==> config.mk <==
export PLATFORM = asap7
export DESIGN_NAME = aurora_tx_arbiter_flat
export DESIGN_NICKNAME = d
export VERILOG_FILES = /design/src/rtl/aurora_tx_arbiter_if.sv /design/src/rtl/aurora_tx_arbiter.sv /design/src/flat_wrapper.sv
export SDC_FILE = /design/constraint.sdc
export NUM_CORES = 1
export LEC_CHECK = 0
export BUFFER_PORTS_ARGS = -buffer_cell BUFx2_ASAP7_75t_R
export CAP_MARGIN = 0
export CORE_MARGIN = 2
export CORE_UTILIZATION = 48
export CORNER = BC
export CTS_BUF_LIST = BUFx4_ASAP7_75t_R
export DETAILED_ROUTE_END_ITERATION = 8
export PLACE_DENSITY_LB_ADDON = 0.1
export SYNTH_ARGS = -nofsm -noshare
export SYNTH_HDL_FRONTEND = slang
export SYNTH_SLANG_ARGS = --single-unit
==> constraint.sdc <==
# times in ps, capacitances in fF
create_clock -name clk -period 280 [get_ports clk]
set_clock_uncertainty 15 [all_clocks]
set_input_delay 28 -clock clk [delete_from_list [all_inputs] [get_ports clk]]
set_output_delay 28 -clock clk [all_outputs]
set_load 3 [all_outputs]
==> src/rtl/aurora_tx_arbiter_if.sv <==
// Bundle between the Aurora TX arbiter and its N_PORTS encap_packet
// requesters: request/grant, per-port words in, and the shared TX lane out.
interface aurora_tx_arbiter_if #(
  parameter int N_PORTS           = 4,
  parameter int AURORA_DATA_WIDTH = 64
);
  localparam int PW = (N_PORTS > 1) ? $clog2(N_PORTS) : 1;

  logic                                   channel_up;
  logic [N_PORTS-1:0]                     req;
  logic [N_PORTS-1:0]                     arbiter_gnt;
  logic [N_PORTS*AURORA_DATA_WIDTH-1:0]   data_in;
  logic [N_PORTS-1:0]                     data_valid;
  logic [AURORA_DATA_WIDTH-1:0]           tx_tdata;
  logic                                   tx_tvalid;
  logic                                   tx_tlast;
  logic [PW-1:0]                          active_port;
  logic                                   busy;
  logic                                   frame_done;
  logic                                   frame_abort;

  modport master (
    input  channel_up, req, data_in, data_valid,
    output arbiter_gnt, tx_tdata, tx_tvalid, tx_tlast,
           active_port, busy, frame_done, frame_abort
  );

  modport slave (
    output channel_up, req, data_in, data_valid,
    input  arbiter_gnt, tx_tdata, tx_tvalid, tx_tlast,
           active_port, busy, frame_done, frame_abort
  );
endinterface

==> src/rtl/aurora_tx_arbiter.sv <==
// Round-robin owner of the single Aurora TX lane: grants one encap_packet port
// per frame, forwards exactly NUMBER_PACKET of its words, then forces a gap.
module aurora_tx_arbiter #(
  parameter int N_PORTS           = 4,
  parameter int AURORA_DATA_WIDTH = 64,
  parameter int NUMBER_PACKET     = 19,
  parameter int GAP_CYCLES        = 2,
  parameter int TIMEOUT_CYCLES    = 64
) (
  input  logic                clk,
  input  logic                rst,
  aurora_tx_arbiter_if.master bus
);

  localparam int W        = AURORA_DATA_WIDTH;
  localparam int PW       = (N_PORTS > 1) ? $clog2(N_PORTS) : 1;
  localparam int WCW      = $clog2(NUMBER_PACKET + 1);
  localparam int TCW      = $clog2(TIMEOUT_CYCLES + 1);
  localparam int GCW      = (GAP_CYCLES > 1) ? $clog2(GAP_CYCLES) : 1;
  localparam int GAP_LAST = (GAP_CYCLES > 0) ? GAP_CYCLES - 1 : 0;

  typedef enum logic [1:0] {S_IDLE, S_GRANT, S_XFER, S_GAP} state_t;

  // With no gap configured a finished frame returns straight to arbitration.
  localparam state_t POST_FRAME = (GAP_CYCLES == 0) ? S_IDLE : S_GAP;

  state_t         state;
  logic [PW-1:0]  rr_ptr;
  logic [PW-1:0]  winner;
  logic           any_req;
  logic [WCW-1:0] word_cnt;
  logic [TCW-1:0] timeout_cnt;
  logic [GCW-1:0] gap_cnt;
  logic [W-1:0]   act_data;
  logic           act_valid;

  function automatic logic [PW-1:0] wrap_add(input logic [PW-1:0] base, input int off);
    int s = int'(base) + off;
    if (s >= N_PORTS) s -= N_PORTS;
    return PW'(s);
  endfunction

  // Scan offsets high-to-low so the closest requester at or after rr_ptr wins.
  // NOTE: every always_comb output gets a default first so no latch is inferred.
  always_comb begin
    winner  = '0;
    any_req = 1'b0;
    for (int i = N_PORTS - 1; i >= 0; i--) begin
      if (bus.req[wrap_add(rr_ptr, i)]) begin
        winner  = wrap_add(rr_ptr, i);
        any_req = 1'b1;
      end
    end
  end

  always_comb begin
    act_data  = '0;
    act_valid = 1'b0;
    for (int i = 0; i < N_PORTS; i++) begin
      if (bus.active_port == PW'(i)) begin
        act_data  = bus.data_in[i*W +: W];
        act_valid = bus.data_valid[i];
      end
    end
  end

  // NOTE: all state and outputs update with non-blocking assignments so every
  // read in this block sees the pre-edge value regardless of statement order.
  always_ff @(posedge clk) begin
    if (rst) begin
      state           <= S_IDLE;
      rr_ptr          <= '0;
      word_cnt        <= '0;
      timeout_cnt     <= '0;
      gap_cnt         <= '0;
      bus.arbiter_gnt <= '0;
      bus.tx_tdata    <= '0;
      bus.tx_tvalid   <= 1'b0;
      bus.tx_tlast    <= 1'b0;
      bus.active_port <= '0;
      bus.busy        <= 1'b0;
      bus.frame_done  <= 1'b0;
      bus.frame_abort <= 1'b0;
    end else begin
      bus.arbiter_gnt <= '0;
      bus.tx_tdata    <= '0;
      bus.tx_tvalid   <= 1'b0;
      bus.tx_tlast    <= 1'b0;
      bus.frame_done  <= 1'b0;
      bus.frame_abort <= 1'b0;

      case (state)
        S_IDLE: begin
          if (bus.channel_up && any_req) begin
            state           <= S_GRANT;
            bus.arbiter_gnt <= N_PORTS'(1) << winner;
            bus.active_port <= winner;
            bus.busy        <= 1'b1;
            word_cnt        <= '0;
            timeout_cnt     <= '0;
          end
        end

        // The encap_packet sees its grant this cycle; its words start later.
        S_GRANT: state <= S_XFER;

        S_XFER: begin
          if (!bus.channel_up) begin
            bus.frame_abort <= 1'b1;
            bus.busy        <= 1'b0;
            rr_ptr          <= wrap_add(bus.active_port, 1);
            gap_cnt         <= '0;
            state           <= POST_FRAME;
          end else if (act_valid) begin
            bus.tx_tdata  <= act_data;
            bus.tx_tvalid <= 1'b1;
            word_cnt      <= word_cnt + 1'b1;
            timeout_cnt   <= '0;
            if (word_cnt == WCW'(NUMBER_PACKET - 1)) begin
              bus.tx_tlast   <= 1'b1;
              bus.frame_done <= 1'b1;
              bus.busy       <= 1'b0;
              rr_ptr         <= wrap_add(bus.active_port, 1);
              gap_cnt        <= '0;
              state          <= POST_FRAME;
            end
          end else if (timeout_cnt == TCW'(TIMEOUT_CYCLES - 1)) begin
            bus.frame_abort <= 1'b1;
            bus.busy        <= 1'b0;
            rr_ptr          <= wrap_add(bus.active_port, 1);
            gap_cnt         <= '0;
            state           <= POST_FRAME;
          end else begin
            bus.tx_tdata <= act_data;
            timeout_cnt  <= timeout_cnt + 1'b1;
          end
        end

        S_GAP: begin
          if (gap_cnt == GCW'(GAP_LAST)) begin
            gap_cnt <= '0;
            state   <= S_IDLE;
          end else begin
            gap_cnt <= gap_cnt + 1'b1;
          end
        end

        default: state <= S_IDLE;
      endcase
    end
  end

endmodule
==> src/flat_wrapper.sv <==
// flat-port wrapper written by rule: the top's interface ports become plain ports
module aurora_tx_arbiter_flat 
#(
  parameter int N_PORTS           = 4,
  parameter int AURORA_DATA_WIDTH = 64,
  parameter int NUMBER_PACKET     = 19,
  parameter int GAP_CYCLES        = 2,
  parameter int TIMEOUT_CYCLES    = 64
)
  (clk, rst, bus_channel_up, bus_req, bus_data_in, bus_data_valid, bus_arbiter_gnt, bus_tx_tdata, bus_tx_tvalid, bus_tx_tlast, bus_active_port, bus_busy, bus_frame_done, bus_frame_abort);
  aurora_tx_arbiter_if #(.N_PORTS(N_PORTS), .AURORA_DATA_WIDTH(AURORA_DATA_WIDTH)) bus_i ();
  input  logic clk;
  input  logic rst;
  input wire logic [$bits(bus_i.channel_up)-1:0] bus_channel_up;
  input wire logic [$bits(bus_i.req)-1:0] bus_req;
  input wire logic [$bits(bus_i.data_in)-1:0] bus_data_in;
  input wire logic [$bits(bus_i.data_valid)-1:0] bus_data_valid;
  output wire logic [$bits(bus_i.arbiter_gnt)-1:0] bus_arbiter_gnt;
  output wire logic [$bits(bus_i.tx_tdata)-1:0] bus_tx_tdata;
  output wire logic [$bits(bus_i.tx_tvalid)-1:0] bus_tx_tvalid;
  output wire logic [$bits(bus_i.tx_tlast)-1:0] bus_tx_tlast;
  output wire logic [$bits(bus_i.active_port)-1:0] bus_active_port;
  output wire logic [$bits(bus_i.busy)-1:0] bus_busy;
  output wire logic [$bits(bus_i.frame_done)-1:0] bus_frame_done;
  output wire logic [$bits(bus_i.frame_abort)-1:0] bus_frame_abort;
  assign bus_i.channel_up = bus_channel_up;
  assign bus_i.req = bus_req;
  assign bus_i.data_in = bus_data_in;
  assign bus_i.data_valid = bus_data_valid;
  assign bus_arbiter_gnt = bus_i.arbiter_gnt;
  assign bus_tx_tdata = bus_i.tx_tdata;
  assign bus_tx_tvalid = bus_i.tx_tvalid;
  assign bus_tx_tlast = bus_i.tx_tlast;
  assign bus_active_port = bus_i.active_port;
  assign bus_busy = bus_i.busy;
  assign bus_frame_done = bus_i.frame_done;
  assign bus_frame_abort = bus_i.frame_abort;
  aurora_tx_arbiter #(.N_PORTS(N_PORTS), .AURORA_DATA_WIDTH(AURORA_DATA_WIDTH), .NUMBER_PACKET(NUMBER_PACKET), .GAP_CYCLES(GAP_CYCLES), .TIMEOUT_CYCLES(TIMEOUT_CYCLES)) u_core (.clk(clk), .rst(rst), .bus(bus_i));
endmodule
==> results of run 1 <==
[synthesized netlist by cell type, types with 2 or more instances]
cell | n | area, um^2
AO221x1 | 2 | 0.292
AOI22x1 | 2 | 0.292
OR4x2 | 2 | 0.233
AND3x1 | 11 | 0.962
XOR2x2 | 2 | 0.321
OA21x2 | 8 | 0.816
OR3x1 | 7 | 0.612
OR4x1 | 5 | 0.510
OA211x2 | 74 | 8.63
DFFHQNx1 | 91 | 26.5
BUFx6f | 8 | 1.17
OR2x2 | 69 | 6.04
BUFx2 | 46 | 3.35
AOI21x1 | 5 | 0.583
INVx1 | 94 | 4.11
OAI21x1 | 10 | 1.17
AO21x1 | 141 | 12.3
NAND2x1 | 6 | 0.525
NOR2x1 | 7 | 0.612
AND4x1 | 5 | 0.510
AND2x2 | 131 | 11.5
[power by group through the flow]
stage | Sequential, mW | Clock (mW) | Combinational, mW
after floorplan | 0.533 | 0 | 0.327
after global placement | 0.535 | 0 | 0.435
after detailed placement | 0.535 | 0 | 0.437
after CTS | 0.515 | 0.274 | 0.461
after global routing | 0.516 | 0.288 | 0.483
final | 0.515 | 0.272 | 0.464
[through the flow]
step / worst slack (ps) / hold WS, ps / instances
6_report: 24.4 / 4.93 / 1215
5_1_grt: 15.3 / 2.47 / 1215
4_1_cts: 38.1 / 3.16 / 1215
3_5_place_dp: 32.9 / 32.7 / 1126
3_3_place_gp: 35.1 / 32.9 / 1126
2_1_floorplan: 58.9 / 14.0 / 732
[metal layers]
metal / up-vias / routed length [um] / GRT usage
M7: - / 0 / 0
M6: 0 / 0 / 0
M5: 2 / 383 / 0.0867
M4: 244 / 412 / 0.0633
M3: 607 / 1070 / 0.187
M2: 3820 / 871 / 0.211
M1: 3191 / - / -
[kinds of logic after synthesis]
kind of cell	count (synthesis)	synth area share
flip-flops	91	0.324
buffers and inverters	149	0.107
AND/OR/NAND/NOR	248	0.270
XOR/XNOR	2	0.00392
AO/OA/AOI/OAI	242	0.295
[cell usage in the layout, fill, tap and decap left out, types with 3 or more instances in the layout]
cell / count
BUFx2: 414
AOI21x1: 5
AND3x1: 11
OR2x2: 69
NAND2x1: 6
OA21x2: 8
BUFx4: 9
OAI21x1: 10
AND4x1: 5
BUFx6f: 3
INVx1: 93
OR3x1: 7
DFFHQNx1: 90
INVx2: 4
AO21x1: 141
AND2x2: 131
OR4x1: 5
OA211x2: 74
NOR2x1: 7
BUFx3: 11
[worst paths after layout]
| kind | end | depth (start not counted) | from |
|---|---|---|---|
| worst max register to register | u_core.bus.tx_tdata[56] | 5 | u_core.bus.active_port[0] |
| worst min-delay path | u_core.bus.tx_tvalid | 4 | bus_channel_up |
| worst min register to register | u_core.bus.tx_tlast | 2 | u_core.word_cnt[4] |
| worst max-delay path | bus_active_port[1] | 3 | u_core.bus.active_port[1] |
[critical path, cell delays in order (launching register included)]
cell	delay (ps)
DFFHQNx1	44
INVx1	10
BUFx3	32
BUFx2	40
[sequential cells by signal (all words and copies together), names as in the netlist]
name and cells:
u_core.gap_cnt 1, u_core.state 2, u_core.bus.arbiter_gnt 4, u_core.bus.frame_abort 1, u_core.bus.tx_tdata 64, u_core.timeout_cnt 7
u_core.rr_ptr 2, u_core.bus.busy 1, u_core.bus.active_port 2, u_core.word_cnt 5, u_core.bus.tx_tvalid 1, u_core.bus.tx_tlast 1
[final cells by class]
| cell class | instances | area share |
|---|---|---|
| Multi-Input combinational cell | 492 | 0.412 |
| Sequential cell | 91 | 0.235 |
| Tap cell | 94 | 0.0243 |
| Clock buffer | 9 | 0.00813 |
| Clock inverter | 7 | 0.00477 |
| Timing Repair Buffer | 428 | 0.279 |
| Inverter | 94 | 0.0365 |
==> metrics.txt, run 1 <==
WP data arrival=213 ps; drt first pass iters=4; Routed WL per cell=2.26 um; critical path data required time=around 240 ps; CTS HTree Levels=3; synth unique cells=27; critical-path maximum fanout=66; maximum clock rate=3910 MHz; Initial DRC Count=227; final setup violation count=0; clk sinks=91; register area=26.6 um^2; Rel. slew slack=0.460; combinational fraction of design power=0.371; GRT Total Usage=0.110; Chip Width=17.1 um; first-pass GRT wire length=4000 um; CTS tree=built; total negative slack=0 ps; status=completed; critical path capture point type=output port; HP Class=in2reg; clk buf depth=2; clock power share=0.217; critical path class=reg2out; Final Hold Viols=0; yosys warns=1; port bufs=341; asr flop ratio synth=0; Residual DRC=0; Area growth syn-to-layout=38.1%; Final #Nets=1,383; multi-input logic area=46.6 um^2; core area=about 160 um^2; Initial Util=0.497; # Max-Cap Violations=0; Max VDD drop=4530 uV; Worst R2R Setup Slack=a little under 30 ps; Placed Area=106 um^2; Filler Cells Inserted=928; Detail Placement HPWL=2150 um; Placer Congestion=0.580; Cell Pwr Density=11,100 nW/um^2; share of post-route cells with drive strength above 1=0.656; pin count of the biggest net entering global routing=around 80; CTS root buf=BUFx4; CTS buffer count=9; leakage=78.7 nW; number of global-route vias before repair=7,432; Pint=0.872 mW; post-route antenna net violation count=0; chip height=approximately 17 um; Clock transition at path regs=between 20 and 25 ps; design area=113 um^2; worst-skew pair later-pin latency=around 49 ps; grt total ovfl=0; NetSw=0.379 mW; Synthesized Nets=999; max-slew violation count=0; Post-CTS Hold Buffers=between 70 and 80; Final min period=between 200 and 300 ps; Seq pwr share=0.412; postcts setup bufs=0; Slew @ Worst Pin=173 ps; Vias per Instance=6.47; final core occ=0.687; Cells after Synth=732; RSZ-0062 raised after global routing=no; Post-Syn Area=81.8 um^2; detailed-route via count=7,864; Total Wirelength=between 2000 and 3000 um; Yosys reg bits=just over 90; Post-synth top flop=DFFHQNx1; Worst setup SP type=flop; register area share after synthesis=0.324; Tcrit/Tclk final=0.913; Power, Total=1.25 mW; syn_area_per_cell=around 0.11 um^2; Resized cells post-CTS=0; die area=291 um^2; n_diodes=0; Top-Level Pins=between 300 and 400; Rows=47; Sw Share=0.303
No activity file was read; power rests on OpenSTA's default activity.
==> run 2: changes to the inputs <==
--- a/config.mk
+++ b/config.mk
@@ -7,6 +7,7 @@
 export LEC_CHECK = 0
 export BUFFER_PORTS_ARGS = -buffer_cell BUFx2_ASAP7_75t_R
 export CAP_MARGIN = 0
+export CORE_ASPECT_RATIO = 1.5
 export CORE_MARGIN = 2
 export CORE_UTILIZATION = 48
 export CORNER = BC
==> run 2 against run 1 <==
Compared with the run above:
- power up 0.78%
- cell count up 2.0%
- flip-flop and latch count unchanged
- clock power up 1%
- register-to-register slack worse by 11 ps
- critical path type is now reg2reg
==> metrics.txt, run 2 (same netlist as run 1, synthesis figures left out) <==
Vias per Instance=6.34 (-2.0%); Worst setup SP type=flop; Final min period=262 ps (+6.11 ps); Final #Nets=1,385 (+0.14%); commonest non-fill, non-tap cell in the layout=BUFx2; critical-path maximum fanout=112 (+70%); CTS buffer count=9 (unchanged); port bufs=341 (unchanged); Top Usage Layer GRT=M3; critical path capture point type=flop; status=completed; Placer Congestion=0.568 (-2.0%); RSZ-0062 raised after global routing=no; share of post-route cells with drive strength above 1=0.656 (about the same); M3 Use GR=0.193 (+0.00617); critical path data required time=313 ps (+76 ps); Tcrit/Tclk final=0.935 (+0.0218); leakage=79.2 nW (+0.68%); Rel. slew slack=0.372 (-0.0875); final setup violation count=0 (unchanged); Total Wirelength=2710 um (-1.1%); clk buf depth=2 (unchanged); max-slew violation count=0 (unchanged); most frequent cells in the layout=BUFx2, AO21x1, AND2x2; maximum clock rate=3820 MHz (-2.3%); post-route antenna net violation count=0 (unchanged); Top Registers=u_core.bus.tx_tdata (64), u_core.timeout_cnt (7), u_core.word_cnt (5); Max VDD drop=3880 uV (-14%); Largest register FFs=64 (unchanged); GR Layer Usage M4=0.0550 (-0.00822); first-pass GRT wire length=3990 um (-0.35%); total negative slack=0 ps (unchanged); Resized cells post-CTS=0 (unchanged); WP data arrival=295 ps (+82 ps); Chip Width=14.7 um (-14%); critical path class=reg2reg; Filler Cells Inserted=962 (+3.7%); number of global-route vias before repair=7,457 (+0.34%); Clock transition at path regs=21 ps (about the same); CTS HTree Levels=3 (unchanged); worst-skew pair later-pin latency=49 ps (about the same); clk sinks=91 (unchanged); core area=166 um^2 (+0.78%); chip height=20.0 um (+17%); CP peak stage delay=59 ps (+16 ps); Rows=58 (+23%); grt total ovfl=0 (unchanged); drt first pass iters=4 (unchanged); Routed WL per cell=2.19 um (-3.0%); Top-Level Pins=342 (unchanged); Detail Placement HPWL=2160 um (+0.19%); Residual DRC=0 (unchanged); CTS tree=built; Biggest register=u_core.bus.tx_tdata; M2 Track Usage GR=0.193 (-0.0187); pin count of the biggest net entering global routing=113 (+38%); crit path buf inv count=1 (-2); Initial Util=0.494 (-0.00385); cells along the critical path=BUFx6f, AND2x2, AO21x1, OR2x2, OA211x2; Final Hold Viols=0 (unchanged); Initial DRC Count=157 (-31%); Cell Pwr Density=11,100 nW/um^2 (-0.14%); HP Class=in2reg; Area growth syn-to-layout=39.4%; n_diodes=0 (unchanged); CTS root buf=BUFx4; detailed-route via count=7,855 (-0.11%); CP max stage cell=DFFHQNx2; GRT Total Usage=0.107 (-0.00309); critical path's top delay family=simple AND/OR/NAND/NOR gates; die area=293 um^2 (+0.74%); # Max-Cap Violations=0 (unchanged); Slew @ Worst Pin=201 ps (+28.0 ps); final core occ=0.688 (+0.000927)
-- run 2: cell types whose count changed in the layout (fill, tap and decap cells not counted), sizes merged --
| cell | change |
|---|---|
| INV | -1 |
| BUF | +3 |
-- run 2: worst paths after layout --
check / start / endpoint / slack (ps) / cells past startpoint
worst max-delay path: u_core.bus.active_port[0] / u_core.bus.tx_tdata[10] / 18 / 5
worst min-delay path: bus_data_in[52] / u_core.bus.tx_tdata[52] / 6 / 4
worst max register to register: u_core.bus.active_port[0] / u_core.bus.tx_tdata[10] / 18 / 5
worst min register to register: u_core.word_cnt[4] / u_core.bus.tx_tlast / 33 / 2
-- run 2: worst min-delay path, stage by stage --
cell and delay (ps):
BUFx2 10, AND2x2 12, AO21x1 11, OA211x2 21
-- run 2: per-layer routing --
metal,vias to the layer above,wire (um),part of all wire
M3,586,1140,0.42
M1,3195,-,-
M7,-,0,0
M6,0,0,0
M5,0,378,0.14
M2,3839,838,0.31
M4,235,353,0.13
-- run 2: final cells by class --
class                   count  area, um^2  area share
flip-flops and latches     91        26.6       0.233
clock inverters             6       0.496     0.00435
well taps                 116        3.38      0.0297
repair buffers            430        31.9       0.280
clock buffers              10        1.02     0.00895
multi-input cells         492        46.6       0.408
inverters                  94        4.13      0.0362
-- run 2: power by group --
group	internal, mW	switching, mW	total, mW
sequential	0.507	0.00852	0.515
clock	0.0985	0.178	0.276
combinational	0.279	0.190	0.469
total	0.884	0.377	1.26
-- run 2: repair_timing --
item / CTS / global route
hold endpoints to repair: 78 / 0
hold buffers: 74 / 0
setup buffers: 0 / 0
-- run 2: metrics by stage --
step	std cells	hold slack [ps]	power [mW]	area [um^2]	setup slack (ps)
after floorplan	732	14.0	0.861	81.8	58.9
after global placement	1149	32.4	0.974	107	32.4
after detailed placement	1149	32.8	0.974	107	31.3
after CTS	1239	2.94	1.26	114	28.2
after global routing	1239	2.38	1.30	114	15.3
final	1239	5.57	1.26	114	18.3
==> run 3: changes to the inputs <==
--- a/config.mk
+++ b/config.mk
@@ -7,13 +7,13 @@
 export LEC_CHECK = 0
 export BUFFER_PORTS_ARGS = -buffer_cell BUFx2_ASAP7_75t_R
 export CAP_MARGIN = 0
-export CORE_ASPECT_RATIO = 1.5
+export CORE_ASPECT_RATIO = 0.5
 export CORE_MARGIN = 2
 export CORE_UTILIZATION = 48
 export CORNER = BC
 export CTS_BUF_LIST = BUFx4_ASAP7_75t_R
 export DETAILED_ROUTE_END_ITERATION = 8
-export PLACE_DENSITY_LB_ADDON = 0.1
+export PLACE_DENSITY = 0.88
 export SYNTH_ARGS = -nofsm -noshare
 export SYNTH_HDL_FRONTEND = slang
 export SYNTH_SLANG_ARGS = --single-unit
==> run 3 against run 2 <==
Compared with the run above:
- non-clock buffer count fell by 3
- die area is 1.4% higher
- clock-buffer cell count increased by 1
- critical path depth up 1
- combinational power shrank 1%
- cell count decreased by 4.3%
==> metrics.txt, run 3 (same netlist as run 1, synthesis figures left out) <==
status=completed; final setup violation count=0 (unchanged); RSZ-0062 raised after global routing=no; post-route antenna net violation count=0 (unchanged); Final min period=251 ps (-11.1 ps); postcts setup bufs=0 (unchanged); WHS=2.22 ps (-3.35 ps); clk sinks=91 (unchanged); Final #Nets=1,382 (-0.22%); max-slew violation count=0 (unchanged); Biggest register=u_core.bus.tx_tdata; CTS tree=built; # Max-Cap Violations=0 (unchanged); CP peak stage delay=53 ps (-6 ps); Top Usage Layer GRT=M3; Sw Share=0.300 (+0.000955); HP Class=in2reg; M3 Use GR=0.224 (+0.0306); Rows=33 (-43%); Initial Util=0.500 (+0.00651); worst slack at placement=34.7 ps (+3.41 ps); critical path data required time=313 ps (about the same); Seq pwr share=0.410 (about the same); Initial DRC Count=197 (+25%); Filler Cells Inserted=858 (-11%); pin count of the biggest net entering global routing=75 (-34%); WP data arrival=284 ps (-12 ps); critical path class=reg2reg; cells along the critical path=OR5x2, NOR2x2, NAND2x2, OA211x2, BUFx3, OA211x2; M2 Track Usage GR=0.195 (+0.00280); CTS HTree Levels=3 (unchanged); Detail Placement HPWL=2250 um (+4.3%); CTS buffer count=9 (unchanged); leakage=78.7 nW (-0.67%); commonest non-fill, non-tap cell in the layout=BUFx2; first-pass GRT wire length=4170 um (+4.5%); Top Registers=u_core.bus.tx_tdata (64), u_core.timeout_cnt (7), u_core.word_cnt (5); Placer Congestion=0.605 (+6.4%); Routed WL per cell=2.36 um (+8.0%); Resized cells post-CTS=0 (unchanged); Top-Level Pins=342 (unchanged); core area=164 um^2 (-1.3%); Largest register FFs=64 (unchanged); Post-CTS Hold Buffers=73 (-1.4%); Cell Pwr Density=11,200 nW/um^2 (+1.5%); clock power share=0.222 (+0.003); Final Hold Viols=0 (unchanged); port bufs=341 (unchanged); NetSw=0.377 mW (+0.13%); GR Layer Usage M4=0.0316 (-0.0235); Vias per Instance=6.89 (+8.8%); Rel. slew slack=0.605 (+0.232); die area=297 um^2 (+1.4%); Pint=0.881 mW (-0.33%); GRT Total Usage=0.109 (+0.00249); detailed-route via count=8,177 (+4.1%); Slew @ Worst Pin=127 ps (-74.3 ps); total negative slack=0 ps (unchanged); worst-skew pair later-pin latency=50 ps (about the same); chip height=13.2 um (-34%); critical path's top delay family=simple AND/OR/NAND/NOR gates; Area growth syn-to-layout=37.1%; number of global-route vias before repair=7,892 (+5.8%); Power, Total=1.26 mW (-0.19%); grt total ovfl=0 (unchanged); Clock transition at path regs=23 ps (+2 ps); critical-path maximum fanout=35 (-69%); share of post-route cells with drive strength above 1=0.655 (-0.000921); drt first pass iters=4 (unchanged); maximum clock rate=3990 MHz (+4.4%); n_diodes=0 (unchanged); Residual DRC=0 (unchanged); crit path buf inv count=1 (unchanged); Max VDD drop=3060 uV (-21%); Tcrit/Tclk final=0.895 (-0.0397); most used cell, CP=OA211x2; Worst setup SP type=flop; clk buf depth=2 (unchanged); critical path capture point type=flop; Chip Width=22.5 um (+53%); setup ws final=29.4 ps (+11.1 ps); Total Wirelength=2800 um (+3.4%); CTS root buf=BUFx4; combinational fraction of design power=0.369 (-0.003); most frequent cells in the layout=BUFx2, AO21x1, AND2x2; CP max stage cell=DFFHQNx1
run 3: cell types whose count changed in the layout (fill, tap and decap cells not counted):
cell and change:
BUFx6f -3, BUFx2 -1, BUFx3 +1, BUFx4 +1
INVx6 -1
run 3: layout make-up:
cell class,count,area (um^2),share of cell area
clock buffer,11,1.12,0.0100
multi-input combinational,492,46.6,0.415
sequential,91,26.6,0.237
timing repair buffer,427,31.5,0.281
clock inverter,5,0.379,0.00338
tap,66,1.92,0.0172
inverter,94,4.13,0.0368
run 3: final timing paths:
| path | cells past startpoint | slack [ps] | from | end |
|---|---|---|---|---|
| setup / recovery | 6 | 29 | u_core.timeout_cnt[0] | u_core.bus.tx_tdata[58] |
| hold / removal | 4 | 2 | bus_req[3] | u_core.bus.arbiter_gnt[3] |
| setup reg to reg | 6 | 29 | u_core.timeout_cnt[0] | u_core.bus.tx_tdata[58] |
| hold reg to reg | 2 | 28 | u_core.word_cnt[4] | u_core.bus.tx_tlast |
run 3: per-layer routing:
metal / share of wire / vias to the layer above / routed length [um]
M7: 0 / - / 0
M6: 0 / 0 / 0
M5: 0.14 / 0 / 398
M4: 0.11 / 330 / 297
M3: 0.47 / 718 / 1310
M2: 0.28 / 3940 / 798
M1: - / 3189 / -
run 3: power by group through the flow:
| stage | combinational (mW) | sequential [mW] | clock, mW |
|---|---|---|---|
| 3_3_place_gp | 0.432 | 0.535 | 0 |
| 5_1_grt | 0.481 | 0.516 | 0.293 |
| 3_5_place_dp | 0.436 | 0.536 | 0 |
| 2_1_floorplan | 0.327 | 0.533 | 0 |
| 4_1_cts | 0.460 | 0.516 | 0.281 |
| 6_report | 0.464 | 0.516 | 0.279 |
run 3: worst reg2reg max path: stages (launching register included):
cell      delay (ps)
DFFHQNx1          53
OR5x2             49
NOR2x2            14
NAND2x2           10
OA211x2           26
BUFx3             24
OA211x2           60
run 3: stage by stage:
step / util / std cells / instance area [um^2]
2_1_floorplan: - / 732 / 81.8
3_3_place_gp: 0.644 / 1097 / 105
3_5_place_dp: 0.644 / 1097 / 105
4_1_cts: 0.686 / 1186 / 112
5_1_grt: 0.686 / 1186 / 112
6_report: 0.686 / 1186 / 112
